==> config.mk <==
export PLATFORM = asap7
export DESIGN_NAME = run_sequencer
export DESIGN_NICKNAME = d
export VERILOG_FILES = /design/src/rtl/run_seq_pkg.sv /design/src/rtl/run_seq_timer.sv /design/src/rtl/run_sequencer.sv
export SDC_FILE = /design/constraint.sdc
export NUM_CORES = 1
export LEC_CHECK = 0
export BUFFER_PORTS_ARGS = -buffer_cell BUFx4_ASAP7_75t_R
export CAP_MARGIN = 20
export CORE_AREA = 1.5 1.5 7.1 7.3
export CORNER = TC
export DETAILED_ROUTE_END_ITERATION = 16
export DIE_AREA = 0 0 8.6 8.8
export GPL_TIMING_DRIVEN = 0
export HOLD_SLACK_MARGIN = 3.0
export PLACE_DENSITY = 0.93
export SLEW_MARGIN = 5
export SYNTH_ARGS = -nofsm -noshare
export SYNTH_HDL_FRONTEND = slang
export SYNTH_SLANG_ARGS = --single-unit
==> constraint.sdc <==
# times in ps, capacitances in fF
create_clock -name clk -period 645 [get_ports clk]
set_clock_uncertainty 15 [all_clocks]
set_input_delay 64.5 -clock clk [delete_from_list [all_inputs] [get_ports clk]]
set_output_delay 64.5 -clock clk [all_outputs]
set_load 0.5 [all_outputs]
==> src/rtl/run_seq_pkg.sv <==
// run_seq_pkg: shared types and default parameter values for the run sequencer.
//   state_e         - sequencer state encoding
//   *_DEF           - default values for N_CH, RST_CYCLES, STAGGER, MAX_CYCLES
package run_seq_pkg;

    typedef enum logic [2:0] {
        ST_IDLE,
        ST_ASSERT,
        ST_RELEASE,
        ST_RUN,
        ST_DONE
    } state_e;

    localparam int unsigned N_CH_DEF       = 2;
    localparam int unsigned RST_CYCLES_DEF = 1;
    localparam int unsigned STAGGER_DEF    = 4;
    localparam int unsigned MAX_CYCLES_DEF = 1000;

endpackage

==> src/rtl/run_seq_timer.sv <==
// run_seq_timer: loadable down-counter with zero flag.
//   clk, reset - rising-edge clock, synchronous active-high reset
//   load       - load counter with load_val (has priority over dec)
//   load_val   - value to load
//   dec        - decrement by one; holds at zero
//   zero       - counter currently equals zero
module run_seq_timer #(
    parameter int unsigned W = 4
) (
    input  logic         clk,
    input  logic         reset,
    input  logic         load,
    input  logic [W-1:0] load_val,
    input  logic         dec,
    output logic         zero
);

    logic [W-1:0] count_q;
    logic [W-1:0] count_d;

    always_comb begin
        count_d = count_q;
        if (load) begin
            count_d = load_val;
        end else if (dec && (count_q != '0)) begin
            count_d = count_q - W'(1);
        end
    end

    always_ff @(posedge clk) begin
        if (reset) begin
            count_q <= '0;
        end else begin
            count_q <= count_d;
        end
    end

    assign zero = (count_q == '0);

endmodule

==> src/rtl/run_sequencer.sv <==
// run_sequencer: drives per-core active-low resets through IDLE -> ASSERT ->
// RELEASE (staggered per channel) -> RUN -> DONE, counting RUN cycles.
//   clk, reset   - rising-edge clock, synchronous active-high reset
//   start        - pulse: begin a sequence (from IDLE or DONE)
//   stop         - abort to IDLE (done/timeout/cycle_count kept)
//   halt_req     - core completion, honoured only in RUN
//   core_resetn  - per-channel active-low reset
//   running      - high while in RUN
//   done         - sticky: run ended by halt_req
//   timeout      - sticky: run ended by reaching MAX_CYCLES
//   cycle_count  - RUN cycles elapsed, saturating at MAX_CYCLES
module run_sequencer
    import run_seq_pkg::*;
#(
    parameter int unsigned N_CH       = N_CH_DEF,
    parameter int unsigned RST_CYCLES = RST_CYCLES_DEF,
    parameter int unsigned STAGGER    = STAGGER_DEF,
    parameter int unsigned MAX_CYCLES = MAX_CYCLES_DEF,
    parameter int unsigned CNT_W      = $clog2(MAX_CYCLES + 1)
) (
    input  logic             clk,
    input  logic             reset,
    input  logic             start,
    input  logic             stop,
    input  logic             halt_req,
    output logic [N_CH-1:0]  core_resetn,
    output logic             running,
    output logic             done,
    output logic             timeout,
    output logic [CNT_W-1:0] cycle_count
);

    // One timer serves both phases, so size it for the longer interval.
    localparam int unsigned TMR_MAX = (RST_CYCLES > STAGGER) ? RST_CYCLES : STAGGER;
    localparam int unsigned TMR_W   = (TMR_MAX > 1) ? $clog2(TMR_MAX) : 1;

    localparam logic [TMR_W-1:0] RST_LOAD = TMR_W'(RST_CYCLES - 1);
    localparam logic [TMR_W-1:0] STG_LOAD = TMR_W'((STAGGER == 0) ? 0 : STAGGER - 1);
    localparam logic [CNT_W-1:0] CNT_MAX  = CNT_W'(MAX_CYCLES);

    state_e            state_q, state_d;
    logic [N_CH-1:0]   core_resetn_q, core_resetn_d;
    logic              running_q, running_d;
    logic              done_q, done_d;
    logic              timeout_q, timeout_d;
    logic [CNT_W-1:0]  cycle_count_q, cycle_count_d;
    logic [CNT_W-1:0]  count_inc;

    logic              tmr_load;
    logic [TMR_W-1:0]  tmr_load_val;
    logic              tmr_dec;
    logic              tmr_zero;

    run_seq_timer #(
        .W (TMR_W)
    ) u_timer (
        .clk      (clk),
        .reset    (reset),
        .load     (tmr_load),
        .load_val (tmr_load_val),
        .dec      (tmr_dec),
        .zero     (tmr_zero)
    );

    assign count_inc = (cycle_count_q == CNT_MAX) ? cycle_count_q
                                                  : cycle_count_q + CNT_W'(1);

    always_comb begin
        state_d       = state_q;
        core_resetn_d = core_resetn_q;
        running_d     = running_q;
        done_d        = done_q;
        timeout_d     = timeout_q;
        cycle_count_d = cycle_count_q;
        tmr_load      = 1'b0;
        tmr_load_val  = '0;
        tmr_dec       = 1'b0;

        unique case (state_q)
            ST_IDLE, ST_DONE: begin
                if (start) begin
                    state_d       = ST_ASSERT;
                    core_resetn_d = '0;
                    running_d     = 1'b0;
                    done_d        = 1'b0;
                    timeout_d     = 1'b0;
                    cycle_count_d = '0;
                    tmr_load      = 1'b1;
                    tmr_load_val  = RST_LOAD;
                end
            end
            ST_ASSERT: begin
                core_resetn_d = '0;
                if (tmr_zero) begin
                    state_d       = ST_RELEASE;
                    core_resetn_d = (STAGGER == 0) ? '1 : N_CH'(1);
                    tmr_load      = 1'b1;
                    tmr_load_val  = STG_LOAD;
                end else begin
                    tmr_dec = 1'b1;
                end
            end
            ST_RELEASE: begin
                // Channels release in index order, so shifting a one in
                // always frees the lowest still-held channel.
                if (&core_resetn_q) begin
                    state_d   = ST_RUN;
                    running_d = 1'b1;
                end else if (tmr_zero) begin
                    core_resetn_d = (core_resetn_q << 1) | N_CH'(1);
                    tmr_load      = 1'b1;
                    tmr_load_val  = STG_LOAD;
                end else begin
                    tmr_dec = 1'b1;
                end
            end
            ST_RUN: begin
                // Counting on every RUN edge, including the exit edge, makes
                // a halt in the Nth RUN cycle report N.
                cycle_count_d = count_inc;
                if (halt_req) begin
                    state_d       = ST_DONE;
                    done_d        = 1'b1;
                    running_d     = 1'b0;
                    core_resetn_d = '0;
                end else if (count_inc == CNT_MAX) begin
                    state_d       = ST_DONE;
                    timeout_d     = 1'b1;
                    running_d     = 1'b0;
                    core_resetn_d = '0;
                end
            end
            default: begin
                state_d       = ST_IDLE;
                core_resetn_d = '0;
                running_d     = 1'b0;
            end
        endcase

        // stop overrides everything decided above; status is kept.
        if (stop) begin
            state_d       = ST_IDLE;
            core_resetn_d = '0;
            running_d     = 1'b0;
            done_d        = done_q;
            timeout_d     = timeout_q;
            cycle_count_d = cycle_count_q;
            tmr_load      = 1'b0;
            tmr_dec       = 1'b0;
        end
    end

    always_ff @(posedge clk) begin
        if (reset) begin
            state_q       <= ST_IDLE;
            core_resetn_q <= '0;
            running_q     <= 1'b0;
            done_q        <= 1'b0;
            timeout_q     <= 1'b0;
            cycle_count_q <= '0;
        end else begin
            state_q       <= state_d;
            core_resetn_q <= core_resetn_d;
            running_q     <= running_d;
            done_q        <= done_d;
            timeout_q     <= timeout_d;
            cycle_count_q <= cycle_count_d;
        end
    end

    assign core_resetn = core_resetn_q;
    assign running     = running_q;
    assign done        = done_q;
    assign timeout     = timeout_q;
    assign cycle_count = cycle_count_q;

endmodule

=== Word-level counts from Yosys, hierarchy flattened ===
Cells that the tools add are included.

* Add/subtract/negate cells: 2
* Mux-type cells: 40
* Eq/ne operators: 15
* Bitwise gates (word level): 2
* Reductions and logical operators: 15

{| class="wikitable"
|+ Operators by type and width
! cell !! number
|-
| 10-bit == test, second input constant || 2
|-
| 10-bit two-way mux || 2
|-
| 10-bit case mux with 2 select lines || 1
|-
| 2-bit two-way mux || 9
|-
| 2-bit inequality test, second input constant || 8
|-
| 4-bit AND reduction || 4
|-
| 1-bit two-way mux || 15
|-
| 3-bit two-way mux || 5
|-
| 3-bit case mux with 4 select lines || 1
|-
| 10-bit by 1-bit adder with 10-bit output, second input constant || 1
|-
| 2-bit case mux with 4 select lines || 1
|-
| 3-bit by 2-bit == test with 1-bit output, second input constant || 2
|-
| 1-bit case mux with 2 select lines || 3
|-
| 2-bit nonzero test || 3
|-
| 5-bit AND reduction || 1
|-
| 1-bit case mux with 4 select lines || 1
|-
| 2-bit case mux with 2 select lines || 1
|-
| 2-bit OR reduction || 2
|-
| 3-bit by 1-bit == test with 1-bit output, second input constant || 1
|-
| 3-bit == test, second input constant || 1
|-
| 3-bit zero test || 1
|-
| 3-bit inequality test, second input constant || 1
|-
| 1-bit case mux with 3 select lines || 1
|-
| 3-bit AND reduction || 1
|-
| other kinds (5) || 6
|}

* Flip-flop bits (word level): 20
* Logic and storage cells: 81

=== Logic depth before layout (Yosys ltp) ===
Gate-level depths: netlist of run 1.

* Depth in word-level cells: 8
* Mapped depth: 8

=== By module ===
A second synthesis of run 1 with hierarchy kept.

* Cells, all modules: 153
* Area, all modules: 17.758 um^2

{| class="wikitable"
|+ Modules (own cells, without submodules)
! module !! cells an instance !! seq. area each (um^2) !! instances !! area an instance (um^2)
|-
| run_sequencer || 141 || 5.249 || 1 || 16.213
|-
| run_seq_timer || 12 || 0.583 || 1 || 1.545
|}

=== Worst setup path after synthesis of run 1 ===
No wires, ideal clock.

* Path type: register -> register
* Start: register cycle_count_q[3] (netlist: cycle_count[3])
* End: register core_resetn_q[0] (netlist: core_resetn[0])
* Stages on the path, launching flop included: 9
* Required time: 623.2 ps
* Period minus slack after synthesis: 354.1 ps
* Arrival time: 332.3 ps
* Buffers on the path: 2
* Setup time: 6.8 ps
* Setup slack: 290.9 ps
* Path through: DFFHQNx1 -> BUFx6f -> OR5x1 -> BUFx6f -> OA21x2 -> OR5x1 -> OA211x2 -> OR4x1 -> OA211x2

* Cells in the longest elaborated chain, start to end: 5

{| class="wikitable"
|+ Ends and longest elaborated chain
! element !! line !! RTL
|-
| from (decl) || run_sequencer.sv:46 || <nowiki>logic [CNT_W-1:0] cycle_count_q, cycle_count_d;</nowiki>
|-
| from (signal assigned) || run_sequencer.sv:167 || <nowiki>cycle_count_q <= cycle_count_d;</nowiki>
|-
| 10-bit by 1-bit adder with 10-bit output or 10-bit == test (tied branches) || run_sequencer.sv:66, run_sequencer.sv:65 ||
|-
| 10-bit two-way mux * || run_sequencer.sv:65 || <nowiki>assign count_inc = (cycle_count_q == CNT_MAX) ? cycle_count_q</nowiki>
|-
| 10-bit == test * || run_sequencer.sv:126 || <nowiki>end else if (count_inc == CNT_MAX) begin</nowiki>
|-
| 3-bit inequality test (no line) * || - ||
|-
| 4-bit AND reduction (no line) * || - ||
|-
| to (signal assigned) || run_sequencer.sv:163 || <nowiki>core_resetn_q <= core_resetn_d;</nowiki>
|-
| to (decl) || run_sequencer.sv:42 || <nowiki>logic [N_CH-1:0] core_resetn_q, core_resetn_d;</nowiki>
|}

Every way passes the cells marked *; elsewhere a longest branch is shown, timed or not.
A chain may end at the register's enable or synchronous reset.

=== Worst setup path in the final report of run 1 ===
Same ends and word-level chain as after synthesis.

==> impl_results.md, run 1 <==
- Most frequent cells in the layout: INVx1, DFFHQNx1, BUFx4
- Number of diodes: 0
- Vias in the first global route: approximately 1300
- Hold Crit Class: in2reg
- Clock transition at the registers of the reported paths: ~32 ps
- Cts hold-fix bufs: 0
- Area leader, netlist: DFFHQNx1
- Endpoints failing setup: 0
- Worst hold slack: 18.5 ps
- Ys Warns: 1
- Post-synthesis simple-gate area fraction: 0.274
- Max cap viols: 0
- DR WL M4: 33 µm
- Max IR drop VDD: between 0.002 and 0.0025 V
- Core ar.: 31.5 µm²
- RR Startpoint: cycle_count[3]
- Fillers: about 160
- Port buffer count: 18
- Via total after detailed routing: roughly 1400
- Ratio of cells with drive above 1 in the final layout: 0.314
- Post-synthesis sequential area ratio: 0.328
- PostCTS Resize Cnt: 0
- Worst skew pair latency: between 40 and 50 ps
- Post-CTS Setup Repair Bufs: 0
- Ports: 20
- Total GRT Usage: 0.0543
- Routability cong.: between 0.5 and 0.6
- M3 routed WL: between 150 and 200 µm
- CP startpoint kind: register
- Post-DP HPWL: ~270 µm
- Starting Density: 0.564
- Gate Count Post-Synth: about 150
- Top cells by area, synth: DFFHQNx1, AO21x1, INVx1
- Mapped Nets: roughly 160
- #FFs+latches synth: 20
- Drt via density: approximately 6.6
- Fmax: about 2700 MHz
- Reg-to-Reg End: core_resetn[0]
- Register Area: between 5 and 6 µm²
- M2 Wirelength: 116 µm
- Area share of xor/xnor cells in the synthesized design: 0.0180
- Final global-route overflow total: 0
- Worst Reg-to-Reg Cells: 8
- Placed Instances: approximately 210
- Worst Path Max Fanout: 8
- Outcome: finished, final reports clean
- Max Slew Vio Count: 0
- Clk root buf: BUFx2
- Critical path type: reg2reg
- CP Data Arrival Time: about 400 ps
- Crit path from: cycle_count[3]
- Compound-Gate Fraction of Synth Area: 0.290
- Die Height: between 8 and 9 µm
- Adder-Cell Fraction of Synth Area: 0
- TritonCTS Sinks: 20
- Period utilisation layout: 0.569
- Chip width: 8.60 µm
- Worst Tran Pin Value: between 60 and 70 ps
- Cell Rows: 21
- Synth unique cells: 25
- DR top layer: M5
- Final WS setup: 278 ps
- Initial DRC Count: 57
- Main combinational cell family by area after synthesis: compound AO/OA/AOI/OAI gates
- Post-Place Worst Slack: ~280 ps
- Worst setup EP type: register
- Finished Layout Cells: around 210
- First-pass GRT wire length: ~570 µm
- Setup TNS: 0 ps
- Die area: 75.7 µm²
- Final hold vios: 0
- CTS tree: built
- Req. time, crit path: slightly below 700 ps
- Drt wl/cell: roughly 1.6 µm
- Pre-Repair DR Iteration Count: 3
- Nets: 179
- RSZ-0062 raised after global routing: no
- Crit path time final: between 300 and 400 ps
- Util after Layout: 0.668
- Slew HR: 0.802
- Worst reg2reg setup slack: 278 ps
- Multi-input gate area: just over 10 µm²
- Most common cell after layout, fill and taps aside: INVx1
- Leak: between 20 and 25 nW
- CTS Buffer Depth: 2
- Mean Syn Cell Area: 0.118 µm²
- Worst Setup EP: core_resetn[0]
- Cell Pwr Density: 3050 nW/µm²
- Largest net degree at the start of global routing: 11
- Post-synth top area share: 0.328
- Antenna viol nets, final: 0
- Synthesized area: 17.8 µm²
- Number of remaining DRC errors: 0
- TritonCTS buffer count: 3
- Total Wirelength: ~330 µm
- CTS HTree Levels: 1
- Area Overhead vs Synth: 18.4%
[cells by family after synthesis]
family | count (synthesis)
AND/OR/NAND/NOR | 52
flip-flops | 20
XOR/XNOR | 2
AO/OA/AOI/OAI | 47
buffers and inverters | 30
[layer usage]
layer,vias up,global-route usage
M1,577,-
M4,14,0.0222
M3,83,0.124
M7,-,0
M5,0,0.00660
M6,0,0
M2,744,0.107
[per-stage QoR]
stage	instance area, µm²	total power [mW]
floorplan	17.8	0.0481
global placement	20.8	0.0502
detailed placement	20.8	0.0504
CTS	21.1	0.0643
global route	21.1	0.0659
finish	21.1	0.0643
[critical path: stages (launching register included)]
cell and delay [ps]:
DFFHQNx1 57, BUFx6f 25, OR5x1 50, BUFx6f 23, OA21x2 27, OR5x1 51, OA211x2 43, OR4x1 39
OA211x2 35
[area by class of cell]
class | count | share of cell area
plain buffers | 5 | 0.0242
clock buffers | 3 | 0.0104
inverters | 25 | 0.0519
multi-input cells | 101 | 0.491
flip-flops and latches | 20 | 0.277
well taps | 42 | 0.0581
repair buffers | 18 | 0.0872
[flip-flops by register name (all words and copies together) (netlist names)]
register	cells
cycle_count	10
core_resetn	2
u_timer.count_q	2
done	1
running	1
state_q	3
timeout	1
[worst min-delay path by stage]
stage,from,end,depth (start not counted)
final,reset,cycle_count[4],2
after CTS,reset,cycle_count[2],2
after global placement,timeout,timeout,1
after global routing,reset,cycle_count[2],2
after floorplan,timeout,timeout,1
after detailed placement,timeout,timeout,1
[synth_stat cells, drive strengths merged]
| cell | instances |
|---|---|
| AND3 | 9 |
| XNOR2 | 2 |
| AO21 | 14 |
| OR2 | 4 |
| OR4 | 6 |
| INV | 25 |
| AOI21 | 8 |
| AOI211 | 1 |
| NAND2 | 4 |
| OA21 | 4 |
| AND2 | 11 |
| DFFHQN | 20 |
| AO32 | 5 |
| OA211 | 6 |
| OAI22 | 1 |
| NOR3 | 1 |
| AOI22 | 1 |
| OR3 | 7 |
| OR5 | 5 |
| AO221 | 1 |
| NOR2 | 5 |
| OAI21 | 6 |
| BUF | 5 |
[power by group]
group	leakage, nW	internal [mW]	total, mW	switching [mW]
clock network	0.205	0.00488	0.0154	0.0106
logic	16.2	0.00499	0.0108	0.00577
registers	4.39	0.0374	0.0380	0.000596
total	20.8	0.0473	0.0643	0.0169
Power figures use the tool's default switching activity.
==> inputs of run 2 (changes only) <==
--- a/config.mk
+++ b/config.mk
@@ -7,13 +7,13 @@
 export LEC_CHECK = 0
 export BUFFER_PORTS_ARGS = -buffer_cell BUFx4_ASAP7_75t_R
 export CAP_MARGIN = 20
-export CORE_AREA = 1.5 1.5 7.1 7.3
+export CORE_AREA = 1.5 1.5 7.2 7.4
 export CORNER = TC
 export DETAILED_ROUTE_END_ITERATION = 16
-export DIE_AREA = 0 0 8.6 8.8
+export DIE_AREA = 0 0 8.7 8.9
 export GPL_TIMING_DRIVEN = 0
 export HOLD_SLACK_MARGIN = 3.0
-export PLACE_DENSITY = 0.93
+export PLACE_DENSITY = 0.9
 export SLEW_MARGIN = 5
 export SYNTH_ARGS = -nofsm -noshare
 export SYNTH_HDL_FRONTEND = slang
==> constraint.sdc (replaced) <==
# times in ps, capacitances in fF
create_clock -name clk -period 384 [get_ports clk]
set_clock_uncertainty 15 [all_clocks]
set_input_delay 38.4 -clock clk [delete_from_list [all_inputs] [get_ports clk]]
set_output_delay 38.4 -clock clk [all_outputs]
set_load 0.5 [all_outputs]
==> run 2 against run 1 <==
Fmax shrank 1.5%. Core utilization shrank 0.68 points. First-iteration DRC count shrank 51%. Critical path type unchanged.
==> impl_results.md, run 2 (synthesis results as in run 1) <==
- Drt wl/cell: 1.52 µm (-2.4%)
- Req. time, crit path: 415 ps (-260 ps)
- TritonCTS Sinks: 20 (unchanged)
- Hold Path Stages: 3 (+1)
- Via total after detailed routing: 1415 (-0.21%)
- Post-DP HPWL: 265 µm (-1.1%)
- Crit path max-delay family: simple AND/OR/NAND/NOR gates
- Worst setup EP type: register
- Critical-path top delay cell: DFFHQNx1
- Number of diodes: 0 (unchanged)
- Port buffer count: 18 (unchanged)
- Worst Tran Pin Value: 64.9 ps (+1.66 ps)
- Max cap viols: 0 (unchanged)
- Cell Pwr Density: 5370 nW/µm² (+76%)
- Initial DRC Count: 28 (-51%)
- Antenna viol nets, final: 0 (unchanged)
- First-pass GRT wire length: 573 µm (+1.1%)
- Area Overhead vs Synth: 19.5%
- Leak: 21.0 nW (+0.98%)
- Placed Instances: 211 (unchanged)
- Total Power: 0.114 mW (+78%)
- Final global-route overflow total: 0 (unchanged)
- Ratio of cells with drive above 1 in the final layout: 0.322 (+0.00789)
- Worst skew pair latency: 46 ps (about the same)
- Worst hold slack: 4.97 ps (-13.6 ps)
- CP Data Arrival Time: 403 ps (+6 ps)
- Finished Layout Cells: 216 (+0.93%)
- Total GRT Usage: 0.0536 (-0.000702)
- Post-Place Worst Slack: 19.1 ps (-265 ps)
- RR Startpoint: cycle_count[3]
- Endpoints failing setup: 0 (unchanged)
- Worst Setup EP: core_resetn[0]
- M2 Wirelength: 113 µm (-2.6%)
- Post-CTS Setup Repair Bufs: 0 (unchanged)
- Number of remaining DRC errors: 0 (unchanged)
- Worst Reg-to-Reg Cells: 8 (unchanged)
- Period utilisation layout: 0.970 (+0.401)
- Setup TNS: 0 ps (unchanged)
- RSZ-0062 raised after global routing: no
- Most frequent cells in the layout: INVx1, DFFHQNx1, BUFx4
- DR top layer: M5
- Routability cong.: 0.501 (-0.71%)
- Final hold vios: 0 (unchanged)
- Largest net degree at the start of global routing: 12 (+1)
- Drt via density: 6.55 (-1.1%)
- Max IR drop VDD: 0.00318 V (+55%)
- Max Slew Vio Count: 0 (unchanged)
- Hold Crit Class: in2reg
- CTS HTree Levels: 1 (unchanged)
- CP startpoint kind: register
- Pre-Repair DR Iteration Count: 2 (-1)
- Vias in the first global route: 1354 (+0.97%)
- Reg-to-Reg End: core_resetn[0]
- Worst Path Max Fanout: 8 (unchanged)
- Final WS setup: 11.7 ps (-267 ps)
- DR WL M4: 31 µm (-6.1%)
- Levels on crit path: 8 (unchanged)
- Clock transition at the registers of the reported paths: 36 ps (+3 ps)
- Outcome: finished, final reports clean
- Total Wirelength: 329 µm (-1.5%)
- M3 routed WL: 176 µm (-1.1%)
- CTS tree: built
- Max reg flops: 10 (unchanged)
- Cell Rows: 21 (unchanged)
- Crit path time final: 372 ps (+5.50 ps)
- Slew HR: 0.797 (-0.00518)
- Worst reg2reg setup slack: 12 ps (-267 ps)
- Most common cell after layout, fill and taps aside: INVx1
- Chip width: 8.70 µm (+1.2%)
- Clk root buf: BUFx2
- Crit path from: cycle_count[3]
- Critical path type: reg2reg
- Cells along the critical path: BUFx6f -> OR5x1 -> BUFx6f -> OA21x2 -> OR5x1 -> OA211x2 -> OR4x1 -> OA211x2
- TritonCTS buffer count: 3 (unchanged)
- Die area: 77.4 µm² (+2.3%)
- Starting Density: 0.553 (-0.0107)
- Ports: 20 (unchanged)
- CP max stage delay: 58 ps (about the same)
- Fmax: 2690 MHz (-1.5%)
- Crit path buffers/inverters: 2 (unchanged)
- Core ar.: 32.1 µm² (+1.9%)
- CTS Buffer Depth: 2 (unchanged)
- Nets: 180 (+0.56%)
- PostCTS Resize Cnt: 0 (unchanged)
- Die Height: 8.90 µm (+1.1%)
run 2: cell types whose count changed in the layout (fill, tap and decap cells not counted):
cell	change
BUFx4f	+1
BUFx2	+1
run 2: layer usage:
metal,GRT usage,vias to the layer above
M1,-,580
M2,0.101,754
M3,0.124,68
M4,0.0219,13
M5,0.00975,0
M6,0,0
M7,0,-
run 2: layout make-up:
type	count	area, µm²
fill	187	10.9
multi-input combinational	101	10.4
sequential	20	5.83
timing repair buffer	19	1.91
tap	42	1.22
inverter	25	1.09
buffer	5	0.510
clock buffer	4	0.335
run 2: worst min-delay path by stage:
| stage | start | end | slack [ps] |
|---|---|---|---|
| 3_5_place_dp | timeout | timeout | 38 |
| 4_1_cts | reset | cycle_count[2] | 5 |
| 6_report | reset | cycle_count[2] | 5 |
| 2_1_floorplan | reset | cycle_count[2] | 18 |
| 3_3_place_gp | timeout | timeout | 38 |
| 5_1_grt | reset | cycle_count[2] | 6 |
run 2: report_power, final:
group,switching [mW],leakage [nW],internal (mW)
logic,0.00963,16.3,0.00851
registers,0.000994,4.39,0.0629
clock network,0.0193,0.341,0.0128
run 2: repair_timing:
item                                   in CTS  in global routing
setup endpoints to repair                   0                  0
hold buffers                                1                  0
endpoints found under the hold margin       2                  0
run 2: metrics by stage:
stage / instance area (µm²) / utilization
after global routing: 21.3 / 0.661
after CTS: 21.3 / 0.661
after detailed placement: 20.8 / 0.649
after global placement: 20.8 / 0.649
final: 21.3 / 0.661
after floorplan: 17.8 / -
run 2: worst reg2reg max path, delay by kind of cell, from the launching register on:
family	cells	stage delay, ps
and+or+nand+nor	3	143
AOI/OAI and AO/OA	3	108
DFF	1	58
buffers and inverters	2	48
==> inputs of run 3 (changes only) <==
--- a/config.mk
+++ b/config.mk
@@ -17,4 +17,6 @@
 export SLEW_MARGIN = 5
 export SYNTH_ARGS = -nofsm -noshare
 export SYNTH_HDL_FRONTEND = slang
+export SYNTH_HIERARCHICAL = 1
+export SYNTH_MINIMUM_KEEP_SIZE = 0
 export SYNTH_SLANG_ARGS = --single-unit
==> run 3 against run 2 <==
Combinational power is 5% higher. Non-clock buffer count fell by 1. Synthesized area decreased by 0.17%. Die area unchanged. Flip-flop and latch count is the same. Critical path depth stayed put. Routed wire length grew 2.7%. Sequential share of layout area is 0.094 points lower.
==> impl_results.md, run 3 <==
- Critical path type: reg2reg
- Drt via density: 6.55 (about the same)
- Top cells by area, synth: DFFHQNx1, AOI21x1, AO21x1
- Clk root buf: BUFx2
- TritonCTS buffer count: 3 (unchanged)
- Util after Layout: 0.663 (+0.00227)
- Most frequent cells in the layout: INVx1, DFFHQNx1, BUFx4
- Drt wl/cell: 1.54 µm (+1.3%)
- Crit path time final: 323 ps (-49.2 ps)
- Ratio of cells with drive above 1 in the final layout: 0.299 (-0.0224)
- CTS Buffer Depth: 2 (unchanged)
- Area leader, netlist: DFFHQNx1
- Post-synth top area share: 0.328 (+0.000538)
- Number of diodes: 0 (unchanged)
- Chip width: 8.70 µm (unchanged)
- Fillers: 168 (-10%)
- Asr flop ratio synth: 0 (unchanged)
- Post-placement cell area: 20.9 µm² (+0.35%)
- Vias in the first global route: 1355 (+0.074%)
- Cell repeated most along the worst path: INVx1
- Max reg flops: 10 (unchanged)
- M2 Wirelength: 125 µm (+11%)
- DR WL M4: 32 µm (+3.2%)
- Post-synthesis sequential area ratio: 0.328 (+0.000538)
- Switching Share: 0.269 (+0.00754)
- CP max stage delay: 76 ps (+18 ps)
- Antenna viol nets, final: 0 (unchanged)
- Mapped Nets: 158 (+1.3%)
- Gate Count Post-Synth: 153 (+1.3%)
- Register Area: 5.83 µm² (unchanged)
- Synth unique cells: 22 (-12%)
- Mean Syn Cell Area: 0.116 µm² (-1.5%)
- Switching pwr: 0.0311 mW (+4.1%)
- Setup TNS: 0 ps (unchanged)
- Total Wirelength: 338 µm (+2.7%)
- Design area: 21.3 µm² (+0.34%)
- Critical-path top delay cell: DFFHQNx1
- Sequential share of power: 0.552 (-0.008)
- Req. time, crit path: 406 ps (-9 ps)
- Worst Path Max Fanout: 6 (-2)
- Most common library cells after synthesis: INVx1, DFFHQNx1, AO21x1
- CTS tree: built
- Hold Crit Class: in2reg
- Initial DRC Count: 27 (-3.6%)
- Cts hold-fix bufs: 1 (unchanged)
- Ys Warns: 33 (+32)
- Period utilisation layout: 0.842 (-0.128)
- Final global-route overflow total: 0 (unchanged)
- Top-count cell post-synth: INVx1
- #FFs+latches synth: 20 (unchanged)
- Number of remaining DRC errors: 0 (unchanged)
- Fmax: 3090 MHz (+15%)
- Synth Flop Type: DFFHQNx1
- Leak: 20.6 nW (-2.0%)
- Clock transition at the registers of the reported paths: 35 ps (about the same)
- Worst Tran Pin Value: 65.3 ps (+0.375 ps)
- Max IR drop VDD: 0.00340 V (+6.9%)
- Clock network fraction of design power: 0.282 (about the same)
- Multi-input gate area: 10.5 µm² (+1.8%)
- Area Overhead vs Synth: 20.1%
- Crit path buffers/inverters: 2 (unchanged)
- PostCTS Resize Cnt: 0 (unchanged)
- Die Height: 8.90 µm (unchanged)
- Cell Pwr Density: 5410 nW/µm² (+0.84%)
- TritonCTS Sinks: 20 (unchanged)
- Post-CTS Setup Repair Bufs: 0 (unchanged)
- Cell Rows: 21 (unchanged)
- Pre-Repair DR Iteration Count: 3 (+1)
- Worst skew pair latency: 48 ps (about the same)
- Via total after detailed routing: 1435 (+1.4%)
- Port buffer count: 19 (+1)
- Endpoints failing setup: 0 (unchanged)
- Routability cong.: 0.478 (-4.6%)
- Cells along the critical path: INVx1 -> AND3x1 -> AOI21x1 -> NOR2x1 -> OA21x2 -> INVx1 -> OA211x2 -> AOI211x1
- Synthesized area: 17.8 µm² (-0.17%)
- Worst setup EP type: register
- M3 routed WL: 168 µm (-4.5%)
- Ports: 20 (unchanged)
- Largest net degree at the start of global routing: 12 (unchanged)
- Crit path max-delay family: compound AO/OA/AOI/OAI gates
- Max cap viols: 0 (unchanged)
- Gate power share: 0.166 (+0.007)
- First-pass GRT wire length: 566 µm (-1.2%)
- CP Data Arrival Time: 345 ps (-58 ps)
- CTS HTree Levels: 1 (unchanged)
- Outcome: finished, final reports clean
- CP startpoint kind: register
- Die area: 77.4 µm² (unchanged)
- Total GRT Usage: 0.0542 (+0.000633)
- Nets: 183 (+1.7%)
- Core ar.: 32.1 µm² (unchanged)
- Cell internal pwr: 0.0843 mW (+0.15%)
- Starting Density: 0.552 (-0.000933)
- Final hold vios: 0 (unchanged)
- RSZ-0062 raised after global routing: no
- Slew HR: 0.796 (-0.00117)
- Max Slew Vio Count: 0 (unchanged)
- Most common cell after layout, fill and taps aside: INVx1
- Post-DP HPWL: 269 µm (+1.7%)
==> run 3: routing by layer <==
layer  track usage  up-vias  part of all wire
M6               0        0                 0
M3           0.112       88              0.50
M2           0.118      766              0.37
M1               -      565                 -
M4          0.0162       16             0.095
M5          0.0146        0             0.036
M7               0        -                 0
==> run 3: tightest hold or removal path, cell delays in order <==
cell and delay (ps):
BUFx2 13, BUFx4 24, AOI211x1 9
==> run 3: metrics by stage <==
| step | hold WS (ps) | setup slack, ps | power (mW) | cells |
|---|---|---|---|---|
| finish | 3.76 | 60.8 | 0.115 | 219 |
| detailed placement | 46.7 | 63.6 | 0.0855 | 214 |
| CTS | 4.86 | 61.7 | 0.115 | 219 |
| floorplan | 19.1 | 81.0 | 0.0817 | 153 |
| global route | 3.61 | 49.5 | 0.118 | 219 |
| global placement | 47.0 | 67.7 | 0.0851 | 214 |
==> run 3: layout make-up <==
| cell class | instances | area share |
|---|---|---|
| multi-input combinational | 105 | 0.494 |
| buffer | 3 | 0.0137 |
| clock buffer | 4 | 0.0157 |
| inverter | 25 | 0.0513 |
| timing repair buffer | 20 | 0.0943 |
| tap | 42 | 0.0574 |
| sequential | 20 | 0.273 |
==> run 3: power groups by stage <==
stage	clock [mW]	combinational, mW	sequential [mW]
after floorplan	0	0.0153	0.0665
after global placement	0	0.0186	0.0665
after detailed placement	0	0.0189	0.0666
after CTS	0.0324	0.0192	0.0638
after global routing	0.0342	0.0200	0.0639
final	0.0325	0.0191	0.0638
==> run 3: final timing paths <==
check | from | to | slack (ps) | depth (start not counted)
worst max-delay path | state_q[0] | u_timer/count_q[0] | 61 | 8
worst min-delay path | reset | u_timer/count_q[0] | 4 | 3
worst max register to register | state_q[0] | u_timer/count_q[0] | 61 | 8
worst min register to register | core_resetn[1] | core_resetn[1] | 54 | 2
==> run 3: logic make-up after synthesis <==
family | after synthesis | share of synthesized area
buffers and inverters | 28 | 0.0780
xor gates and xnor gates | 2 | 0.0197
AOI/OAI and AO/OA | 46 | 0.283
DFF | 20 | 0.328
and+or+nand+nor | 57 | 0.291
